**config.mk**
```make
export PLATFORM = asap7
export DESIGN_NAME = dmem_arbiter
export DESIGN_NICKNAME = d
export VERILOG_FILES = /design/src/rtl/dmem_pkg.sv /design/src/rtl/dmem_arbiter_rd_tag_pipe.sv /design/src/rtl/dmem_arbiter.sv
export SDC_FILE = /design/constraint.sdc
export NUM_CORES = 1
export LEC_CHECK = 0
export BUFFER_PORTS_ARGS = -buffer_cell BUFx3_ASAP7_75t_R
export CAP_MARGIN = 15
export CORE_MARGIN = 1
export CORE_UTILIZATION = 47
export CORNER = BC
export CTS_BUF_LIST = BUFx4_ASAP7_75t_R BUFx8_ASAP7_75t_R
export CTS_CLUSTER_SIZE = 16
export DETAILED_ROUTE_END_ITERATION = 10
export PLACE_DENSITY = 0.82
export SLEW_MARGIN = 10
export SYNTH_ARGS = -nofsm -noshare
export SYNTH_HDL_FRONTEND = slang
export SYNTH_SLANG_ARGS = --single-unit
```
**constraint.sdc**
```tcl
# times in ps, capacitances in fF
create_clock -name Clk -period 180 [get_ports Clk]
set_input_delay 18 -clock Clk [delete_from_list [all_inputs] [get_ports Clk]]
set_output_delay 18 -clock Clk [all_outputs]
set_load 1 [all_outputs]
```
**src/rtl/dmem_pkg.sv**
```systemverilog
// Shared types for the data-memory arbiter slice.
// Address/data defaults match the control unit's D_Addr port.
package dmem_pkg;

  localparam int DMEM_ADDR_W = 8;
  localparam int DMEM_DATA_W = 16;

  typedef enum logic [1:0] {
    IDLE,
    CPU,
    HOST,
    HOST_LOCK
  } state_t;

  typedef enum logic {
    OWN_CPU,
    OWN_HOST
  } owner_t;

endpackage

```
**src/rtl/dmem_arbiter_rd_tag_pipe.sv**
```systemverilog
// Read-return tag pipeline: one valid+owner slot per cycle
// of memory read latency, flushed synchronously.
module rd_tag_pipe
  import dmem_pkg::*;
#(
  parameter int RD_LAT = 1
) (
  input  logic   Clk,
  input  logic   flush,
  input  logic   push,
  input  owner_t push_own,
  output logic   pop,
  output owner_t pop_own,
  output logic   busy
);

  logic [RD_LAT-1:0] vld;
  owner_t            own [RD_LAT];

  always_ff @(posedge Clk) begin
    if (flush) begin
      vld <= '0;
    end else begin
      vld[0] <= push;
      for (int i = 1; i < RD_LAT; i++)
        vld[i] <= vld[i-1];
    end
    own[0] <= push_own;
    for (int i = 1; i < RD_LAT; i++)
      own[i] <= own[i-1];
  end

  assign pop     = vld[RD_LAT-1];
  assign pop_own = own[RD_LAT-1];
  assign busy    = |vld;

endmodule

```
**src/rtl/dmem_arbiter.sv**
```systemverilog
// Round-robin CPU/host arbiter for the single-port data memory,
// with a bounded host burst lock and tagged read return.
module dmem_arbiter
  import dmem_pkg::*;
#(
  parameter int ADDR_W    = DMEM_ADDR_W,
  parameter int DATA_W    = DMEM_DATA_W,
  parameter int RD_LAT    = 1,
  parameter int MAX_BURST = 4
) (
  input  logic              Clk,
  input  logic              Reset,
  input  logic              cpu_req,
  input  logic              cpu_wr,
  input  logic [ADDR_W-1:0] cpu_addr,
  input  logic [DATA_W-1:0] cpu_wdata,
  output logic              cpu_gnt,
  output logic              cpu_stall,
  output logic              cpu_rvalid,
  output logic [DATA_W-1:0] cpu_rdata,
  input  logic              host_req,
  input  logic              host_wr,
  input  logic [ADDR_W-1:0] host_addr,
  input  logic [DATA_W-1:0] host_wdata,
  input  logic              host_lock,
  output logic              host_gnt,
  output logic              host_rvalid,
  output logic [DATA_W-1:0] host_rdata,
  output logic [ADDR_W-1:0] mem_addr,
  output logic [DATA_W-1:0] mem_wdata,
  output logic              mem_wr,
  input  logic [DATA_W-1:0] mem_rdata,
  output logic              busy
);

  state_t            state_q, state_d;
  owner_t            last_q, last_d;
  logic [3:0]        burst_q, burst_d;
  logic [ADDR_W-1:0] addr_q;
  logic [DATA_W-1:0] wdata_q;
  logic [DATA_W-1:0] crd_q, hrd_q;
  logic              cpu_win, host_win, lock_hold;
  logic              pop, pipe_busy;
  owner_t            pop_own;

  assign lock_hold = (state_q == HOST_LOCK) & host_req & host_lock
                   & (burst_q < 4'(MAX_BURST));

  always_comb begin
    cpu_win  = 1'b0;
    host_win = 1'b0;
    if (!Reset) begin
      if (cpu_req & host_req) begin
        host_win = lock_hold | (last_q == OWN_CPU);
        cpu_win  = ~host_win;
      end else begin
        cpu_win  = cpu_req;
        host_win = host_req;
      end
    end
  end

  always_comb begin
    state_d = IDLE;
    last_d  = last_q;
    burst_d = burst_q;
    if (cpu_win) begin
      state_d = CPU;
      last_d  = OWN_CPU;
    end else if (host_win) begin
      state_d = host_lock ? HOST_LOCK : HOST;
      last_d  = OWN_HOST;
    end
    // Only host grants that keep the CPU waiting inside a lock count.
    if (cpu_win || state_d != HOST_LOCK)
      burst_d = '0;
    else if (host_win && state_q == HOST_LOCK && cpu_req
             && burst_q < 4'(MAX_BURST))
      burst_d = burst_q + 4'd1;
  end

  always_comb begin
    mem_addr  = addr_q;
    mem_wdata = wdata_q;
    mem_wr    = 1'b0;
    unique case (1'b1)
      cpu_win: begin
        mem_addr  = cpu_addr;
        mem_wdata = cpu_wdata;
        mem_wr    = cpu_wr;
      end
      host_win: begin
        mem_addr  = host_addr;
        mem_wdata = host_wdata;
        mem_wr    = host_wr;
      end
      default: ;
    endcase
    if (Reset) begin
      mem_addr  = '0;
      mem_wdata = '0;
    end
  end

  always_ff @(posedge Clk) begin
    if (Reset) begin
      state_q <= IDLE;
      last_q  <= OWN_HOST;
      burst_q <= '0;
      addr_q  <= '0;
      wdata_q <= '0;
      crd_q   <= '0;
      hrd_q   <= '0;
    end else begin
      state_q <= state_d;
      last_q  <= last_d;
      burst_q <= burst_d;
      addr_q  <= mem_addr;
      wdata_q <= mem_wdata;
      if (cpu_rvalid)
        crd_q <= mem_rdata;
      if (host_rvalid)
        hrd_q <= mem_rdata;
    end
  end

  rd_tag_pipe #(
    .RD_LAT(RD_LAT)
  ) u_tags (
    .Clk     (Clk),
    .flush   (Reset),
    .push    ((cpu_win & ~cpu_wr) | (host_win & ~host_wr)),
    .push_own(host_win ? OWN_HOST : OWN_CPU),
    .pop     (pop),
    .pop_own (pop_own),
    .busy    (pipe_busy)
  );

  assign cpu_gnt     = cpu_win;
  assign host_gnt    = host_win;
  assign cpu_stall   = cpu_req & ~cpu_win;
  assign cpu_rvalid  = ~Reset & pop & (pop_own == OWN_CPU);
  assign host_rvalid = ~Reset & pop & (pop_own == OWN_HOST);
  assign cpu_rdata   = Reset ? '0 : (cpu_rvalid ? mem_rdata : crd_q);
  assign host_rdata  = Reset ? '0 : (host_rvalid ? mem_rdata : hrd_q);
  assign busy        = ~Reset & (pipe_busy | (state_q != IDLE));

endmodule

```
# ---- After elaboration in Yosys (flattened, before gate mapping)
# Memory sizes are Yosys's and may differ from the RTL's.
# Cells that the tools add are included.
dict set report op_classes {
  addsub 1
  order_cmp 1
  eq_ne 2
  n_mux 19
  bitwise_logic 21
  n_reduce_logical 7
}
# operator n
set ops {}
lappend ops {{$mux W16} 5}
lappend ops {{$pmux W16 S2} 1}
lappend ops {{$pmux W8 S2} 1}
lappend ops {{$and A1 B1 Y1} 11}
lappend ops {{$mux W1} 8}
lappend ops {{$mux W8} 1}
lappend ops {{$not A1 Y1} 7}
lappend ops {{$add A4 B1 Y4 const B} 1}
lappend ops {{$lt A4 B3 Y1 const B} 1}
lappend ops {{$mux W2} 2}
lappend ops {{$reduce_bool A2 Y1} 2}
lappend ops {{$logic_and A1 B1 Y1} 3}
lappend ops {{$or A1 B1 Y1} 3}
lappend ops {{$eq A2 B2 Y1 const B} 1}
lappend ops {{$ne A2 B2 Y1 const B} 1}
lappend ops {{$pmux W1 S2} 1}
lappend ops {{$reduce_or A2 Y1} 1}
lappend ops {{$logic_or A1 B1 Y1} 1}
dict set report totals {
  register_bits 64
  mem_bits_rw 1
  out_inout_bits 63
  wordCells 60
  mem_count 1
}
# name depth width read_ports rd_ports_with_merged_regs wr line
set mem_list {}
lappend mem_list {u_tags.own 1 1 1 0 1 dmem_arbiter_rd_tag_pipe.sv:18} ;# owner_t own [RD_LAT];

# ---- Logic depth before layout (Yosys ltp)
# Gate-level depths: netlist of the first run.
dict set report depth {
  ltp_word 12
  ltp_mapped 6
  mapped_depth_nobuf 5
}

# ---- Cells and area by module
# From an unflattened synthesis of the first run, not the netlist that was laid out.
dict set report unflattened {
  cells_unflattened 284
  hier_area_um2 47.720
}
# mod instances cells_per_inst area_each_um2 seq_area_each_um2
set by_module_without_submodules {}
lappend by_module_without_submodules {dmem_arbiter 1 277 46.773 18.371}
lappend by_module_without_submodules {rd_tag_pipe 1 7 0.948 0.583}

# ---- Worst setup path after synthesis of the first run
# Ideal clock, no wire load.
dict set report synth_timing {
  path_kind {register to output}
  from {register state_q[0]}
  to {output port mem_addr[3]}
  t_arrival_ps 157.9
  slack_ps 4.1
  path_stages_with_launch 7
  path_buffers 2
  path_cell_list {DFFHQNx1 INVx1 AND5x1 OR3x1 BUFx6f BUFx12f OA221x2}
}
dict set report synth_between {
  elab_chain_cells 10
}
# element line
set synth_rtl {}
lappend synth_rtl {{from (decl)} dmem_arbiter.sv:36} ;# state_t state_q, state_d;
lappend synth_rtl {{from (signal assigned)} dmem_arbiter.sv:115} ;# state_q <= state_d;
lappend synth_rtl {{$eq A2 B2 Y1 (*)} dmem_arbiter.sv:46} ;# assign lock_hold = (state_q == HOST_LOCK) & host_req & host_lock
lappend synth_rtl {{$and A1 B1 Y1 (*) (2 in a row)} dmem_arbiter.sv:46}
lappend synth_rtl {{$and A1 B1 Y1 (*)} dmem_arbiter.sv:47} ;# & (burst_q < 4'(MAX_BURST));
lappend synth_rtl {{$or A1 B1 Y1 (*)} dmem_arbiter.sv:54} ;# host_win = lock_hold | (last_q == OWN_CPU);
lappend synth_rtl {{$not A1 Y1} dmem_arbiter.sv:55} ;# cpu_win = ~host_win;
lappend synth_rtl {{$mux W1} dmem_arbiter.sv:53} ;# if (cpu_req & host_req) begin
lappend synth_rtl {{$mux W1} dmem_arbiter.sv:52} ;# if (!Reset) begin
lappend synth_rtl {{$pmux W8 S2 (*)} dmem_arbiter.sv:86} ;# unique case (1'b1)
lappend synth_rtl {{$mux W8 (*)} dmem_arbiter.sv:99} ;# if (Reset) begin
lappend synth_rtl {{to (decl)} dmem_arbiter.sv:29} ;# output logic [ADDR_W-1:0] mem_addr,
# Mark *: on every way between the ends. The rest lies on a longest branch, timed or not.

# ---- Final worst setup path of the first run
dict set report layout_timing {
  from {register state_q[0]}
  to {output port mem_addr[6]}
}
# Same word-level chain as after synthesis.

==> impl_metrics.yaml, run 1 <==
global_routing:
  grt_usage: 0.107
  grt_pass1_wl_um: 2040
  gr-total-overflow: 0
  grt_max_degree: 26
  grt_pass1_vias: 4199
synth:
  yosys.area.top_type: "DFFHQNx1"
  synth.top_cell.area_share: 0.399
  netlist_instances: 280
  avgSynthCellArea_um2: 0.170
  yosysWarnings: 1
  ys_types: 27
  synth_seq_area_share: 0.399
  synth_area_leaders: "DFFHQNx1 40%, OA221x2 24%, OAI21x1 8.1%"
  syn_nets: 351
  ys_ff_latch: 65
  synth_area_um2: 47.5
die:
  die_x_um: 12.1
  die-area_um2: 145
  start_util: 0.489
  ios: 134
  fp.dieH_um: 12.1
  rows: 36
  core_um2: 97.1
timing:
  layout_setup_ws_ps: -56.9
  tightest_slew_ps: 88.9
  timing.fmax_ghz: 4.22
  slew_headroom: 0.722
  slew_viol_final: 0
  rsz0062_at_grt: "true"
  period_needed_ps: 237
  post-route-period-util: 1.32
  fin_skew_ps: 2.14
  finalHoldViolCount: 0
  setup_viol: 80
  whs_ps: 2.46
clock_tree:
  cts_buffers: 9
  numClockSinks: 65
  root_buffer: "BUFx4"
  worstSkewPairLatency_ps: 46
  cts_htree_levels: 3
  clk_path_buf_depth: 2
  cts_tree: "built"
  clkTransAtPathRegs_ps: 18
route:
  drt-m2-wl_um: 430
  detail-route-antenna-nets: 0
  drt-total-wl_um: 1320
  wl_m4_um: 133
  first_pass_iters: 4
  vias_per_cell: 6.59
  routedWlPerCell_um: 2.08
  drt_iter0_drc: 67
  drc: 0
  vias: 4187
  routed-wl-m3_um: 684
run_status:
  status: "finished, violations left"
  violations: "setup timing"
pwr:
  p_per_area_nw_per_um2: 18700
  peakVddDrop_mv: 8.71
  p_total_mw: 1.39
  p_leak_nw: 49.7
finish:
  drive_gt1_frac: 0.734
  final_cells: 635
  finish.utilization: 0.768
  num-nets-final: 629
  fill_cells: 375
  syn_to_final_growth_pct: 56.9
  final_common_cell: "BUFx3"
  antennaDiodeCount: 0
  final_cell_mix: "182 x BUFx3, 87 x BUFx2, 65 x DFFHQNx1, 48 x OA221x2, 34 x OA21x2"
  fin_area_um2: 74.6
placed_design:
  dpl_cell_area_um2: 61.1
  gp_congestion: 0.545
  dp_cells: 486
  port-buffer-count: 133
  hpwl_um: 791
critical_path:
  crit_fanout: 8
  end_kind: "output port"
  r2r-start: "state_q[0]$_SDFF_PP0_"
  crit_path_start: "state_q[0]$_SDFF_PP0_"
  crit_arrival_ps: 219
  worst-r2r-setup-slack_ps: -4
  start_kind: "flop"
  reg2reg_depth: 7
  timing.rr.end: "wdata_q[10]$_SDFF_PP0_"
  critPathRequiredTime_ps: 162
  endpoint: "mem_addr[6]"
  critPathKind: "flop to output port"
run:
  maxCapViolations: 0
min_path:
  hp-class: "input pin to flop"
## repair_timing
item | 4_1_cts | 5_1_grt
setup buffers | 19 | 18
endpoints found under the setup margin | 72 | 78
endpoints found under the hold margin | 57 | 2
hold buffers | 83 | 2
gates cloned | 12 | 0
gates resized for setup | 42 | 5
pin swaps | 27 | 13
## final cells by class
class / count / area, um^2 / area share
multi-input cells: 170 / 24.8 / 0.332
clock buffers: 10 / 1.09 / 0.0147
clock inverters: 6 / 0.510 / 0.00684
inverters: 16 / 0.802 / 0.0108
well taps: 72 / 2.10 / 0.0281
flip-flops and latches: 65 / 19.0 / 0.254
repair buffers: 296 / 26.3 / 0.353
## power breakdown
group | switching [mW] | internal, mW
Combinational | 0.166 | 0.237
Sequential | 0.0173 | 0.590
Clock | 0.218 | 0.165
## state kept, by name, summed over array words and instances (netlist names)
register / count
crd_q: 16
hrd_q: 16
wdata_q: 16
addr_q: 8
burst_q: 4
state_q: 2
last_q: 1
u_tags.busy: 1
u_tags.own: 1
## logic make-up after synthesis
kind of cell | Yosys count | share of synthesized area
and+or+nand+nor | 23 | 0.0466
buffers and inverters | 45 | 0.0844
DFF | 65 | 0.399
xor gates and xnor gates | 1 | 0.00337
AOI/OAI and AO/OA | 146 | 0.467
## routing by layer
layer	global-route usage	vias up	share of wire
M5	0.0373	0	0.054
M3	0.237	266	0.52
M4	0.0494	83	0.10
M6	0	0	0
M1	-	1623	-
M7	0	-	0
M2	0.197	2215	0.33
## synth_stat cells (all sizes together)
cell	count
DFFHQN	65
OA221	48
OA21	34
OAI21	33
BUF	29
AOI21	24
INV	16
AND2	6
AND4	4
OR3	4
AO21	3
AND5	2
NOR2	2
OR4	2
AND3	1
AO22	1
NAND2	1
OA211	1
OA31	1
OAI22	1
OR2	1
XNOR2	1
## worst min path at each step
stage | start | to | cells past startpoint
2_1_floorplan | cpu_wr | u_tags.busy$_SDFF_PP0_ | 1
3_3_place_gp | cpu_wr | u_tags.busy$_SDFF_PP0_ | 2
3_5_place_dp | host_wr | u_tags.busy$_SDFF_PP0_ | 2
4_1_cts | mem_rdata[15] | crd_q[15]$_DFF_P_ | 3
5_1_grt | host_wdata[2] | wdata_q[2]$_SDFF_PP0_ | 3
6_report | host_wdata[2] | wdata_q[2]$_SDFF_PP0_ | 3
## worst max-delay path, stage by stage (launching register included)
cell and delay, ps:
DFFHQNx1 43, INVx2 9, AND5x2 21, OR3x2 35, BUFx6f 21, OA221x2 28
BUFx3 13
## per-stage QoR
step / setup WS, ps / TNS, ps
after floorplan: 4.10 / 0
after global placement: -12.7 / -310
after detailed placement: -16.2 / -400
after CTS: -57.2 / -2390
after global routing: -64.1 / -2892
final: -56.9 / -2424
Power figures use the tool's default switching activity.
==> run 2: changes to the inputs <==
- CORE_UTILIZATION: 47 -> 28
- PLACE_DENSITY: 0.82 -> 0.56
- SYNTH_HIERARCHICAL: default -> 1
- SYNTH_MINIMUM_KEEP_SIZE: default -> 0
==> run 2 against run 1 <==
  * The flow still finishes with violations (setup timing)
  * Register-to-register slack improved by 7 ps
  * Largest cell class unchanged
  * Die area rose by 56%
  * Routed wire length down 5.2%
  * Synthesized cell count up 1.4%
  * Highest routed layer unchanged
  * Combinational power decreased by 10%
  * Fmax decreased by 0.50%
  * Clock power up 6.5%
  * Hold slack better by 0.74 ps
  * Non-clock buffer count increased by 7
==> impl_metrics.yaml, run 2 <==
run_status:
  status: "finished, violations left"
  violations: "setup timing"
finish:
  num-nets-final: 639
  reg.largest.list: "crd_q: 16 flops, hrd_q: 16 flops, wdata_q: 16 flops"
  finish.utilization: 0.449
  antennaDiodeCount: 0
  final_cells: 668
  drive_gt1_frac: 0.741
  syn_to_final_growth_pct: 58.6
  final_common_cell: "BUFx3"
  fin_area_um2: 75.7
  final_cell_mix: "187 x BUFx3, 92 x BUFx2, 65 x DFFHQNx1, 48 x OA221x2, 34 x OA21x2"
global_routing:
  use_m4: 0.0383
  grt_usage: 0.0669
  grt-busiest-layer: "M2"
  m3_usage: 0.127
  grt.m2_usage: 0.142
  grt_max_degree: 29
  gr-total-overflow: 0
  grt_pass1_vias: 3924
  grt_pass1_wl_um: 1940
route:
  vias: 4079
  routed-wl-m3_um: 586
  first_pass_iters: 2
  wl_m4_um: 130
  drt_iter0_drc: 64
  drt-m2-wl_um: 499
  detail-route-antenna-nets: 0
  vias_per_cell: 6.11
  drt-total-wl_um: 1250
  routedWlPerCell_um: 1.87
  drc: 0
clock_tree:
  cts_htree_levels: 3
  cts_tree: "built"
  numClockSinks: 65
  clkTransAtPathRegs_ps: 16
  cts_buffers: 9
  clk_path_buf_depth: 2
  root_buffer: "BUFx4"
  worstSkewPairLatency_ps: 46
timing:
  finalHoldViolCount: 0
  timing.fmax_ghz: 4.20
  slew_headroom: 0.720
  fin_tns_setup_ps: -2713
  post-route-period-util: 1.32
  whs_ps: 3.20
  tightest_slew_ps: 89.6
  period_needed_ps: 238
  rsz0062_at_grt: "true"
  layout_setup_ws_ps: -58.1
  setup_viol: 62
  slew_viol_final: 0
  fin_skew_ps: 2.32
synth:
  synthXorXnorAreaFrac: 0.00336
  syn_nets: 355
  synth_comb_area_leader: "compound AO/OA/AOI/OAI gates"
  synth_compound_area_frac: 0.465
  synthTopCellsByCount: "65 x DFFHQNx1, 48 x OA221x2, 34 x OA21x2, 33 x OAI21x1, 24 x AOI21x1"
  synth_area_leaders: "DFFHQNx1 40%, OA221x2 23%, OAI21x1 8.1%"
  post-synth-top-count-cell: "DFFHQNx1"
  yosysWarnings: 33
  synth.top_cell.area_share: 0.397
  yosys.area.top_type: "DFFHQNx1"
  yosys_most_used_dff: "DFFHQNx1"
  async_reset_ff_frac: 0
  synth_fa_ha_area_frac: 0
  ys_types: 25
  synth_area_um2: 47.7
  avgSynthCellArea_um2: 0.168
  netlist_instances: 284
  synth_seq_area_share: 0.397
  ys_ff_latch: 65
  yosys.area_share.simple: 0.0458
critical_path:
  critPathKind: "flop to output port"
  crit_fanout: 11
  end_kind: "output port"
  critPathRequiredTime_ps: 162
  crit_arrival_ps: 220
  start_kind: "flop"
placed_design:
  dp_cells: 521
  port-buffer-count: 133
  dpl_cell_area_um2: 62.6
  hpwl_um: 853
  gp_congestion: 0.556
die:
  fp.dieH_um: 15.1
  die_x_um: 15.1
  start_util: 0.283
  rows: 48
  ios: 134
  core_um2: 169
  die-area_um2: 227
pwr:
  p_per_area_nw_per_um2: 18000
  peakVddDrop_mv: 5.26
  p_leak_nw: 50.6
run:
  maxCapViolations: 0
min_path:
  hp-class: "input pin to flop"
## run 2: cell types whose count changed in the layout (fill, tap and decap cells not counted), moves of 4 or more
cell	previous run	this run
AND4x1	4	0
BUFx2	87	92
BUFx3	182	187
INVx2	3	7
INVx3	5	0
## run 2: cell type report
class | instances | area, um^2
Fill cell | 730 | 93.0
Multi-Input combinational cell | 169 | 24.8
Inverter | 20 | 1.01
Timing Repair Buffer | 303 | 26.5
Tap cell | 96 | 2.80
Clock inverter | 2 | 0.146
Clock buffer | 13 | 1.55
Sequential cell | 65 | 19.0
## run 2: final timing paths
check / startpoint / to / slack, ps / depth (start not counted)
setup / recovery: state_q[0]$_SDFF_PP0_ / mem_wdata[11] / -58 / 6
hold / removal: host_wdata[14] / wdata_q[14]$_SDFF_PP0_ / 3 / 3
setup reg to reg: state_q[0]$_SDFF_PP0_ / addr_q[5]$_SDFF_PP0_ / 3 / 6
hold reg to reg: crd_q[12]$_DFF_P_ / crd_q[12]$_DFF_P_ / 45 / 2
## run 2: through the flow
step / power, mW / worst slack, ps
finish: 1.37 / -58.1
global route: 1.41 / -67.4
CTS: 1.37 / -60.0
detailed placement: 0.905 / -11.1
global placement: 0.903 / -9.24
floorplan: 0.779 / 2.95
## run 2: logic make-up (layout without fill, tap and decap cells)
| kind of cell | Yosys count | in the layout |
|---|---|---|
| xor+xnor | 1 | 1 |
| simple gates | 22 | 22 |
| buf+inv | 50 | 338 |
| compound gates | 146 | 146 |
| flops | 65 | 65 |
## run 2: repair_timing
item / 4_1_cts / 5_1_grt
setup buffers: 23 / 11
hold buffers: 81 / 11
pin swaps: 12 / 7
resized for setup: 43 / 4
setup endpoints to repair: 64 / 78
cloned: 8 / 0
endpoints found under the hold margin: 57 / 10
## run 2: layer usage
| metal | vias up | part of all wire |
|---|---|---|
| M7 | - | 0 |
| M6 | 0 | 0 |
| M5 | 0 | 0.029 |
| M4 | 44 | 0.10 |
| M3 | 222 | 0.47 |
| M2 | 2174 | 0.40 |
| M1 | 1639 | - |
## run 2: critical path, stage by stage, from the launching register on
cell      delay, ps
DFFHQNx1         42
INVx2             9
AND5x2           22
OR3x2            35
BUFx6f           21
OA221x2          28
BUFx3            13
## run 2: report_power, final
group / total, mW / internal (mW) / leakage (nW) / switching [mW]
logic: 0.362 / 0.214 / 38.7 / 0.148
registers: 0.595 / 0.582 / 10.6 / 0.0138
clock network: 0.408 / 0.211 / 1.32 / 0.196
total: 1.37 / 1.01 / 50.6 / 0.358
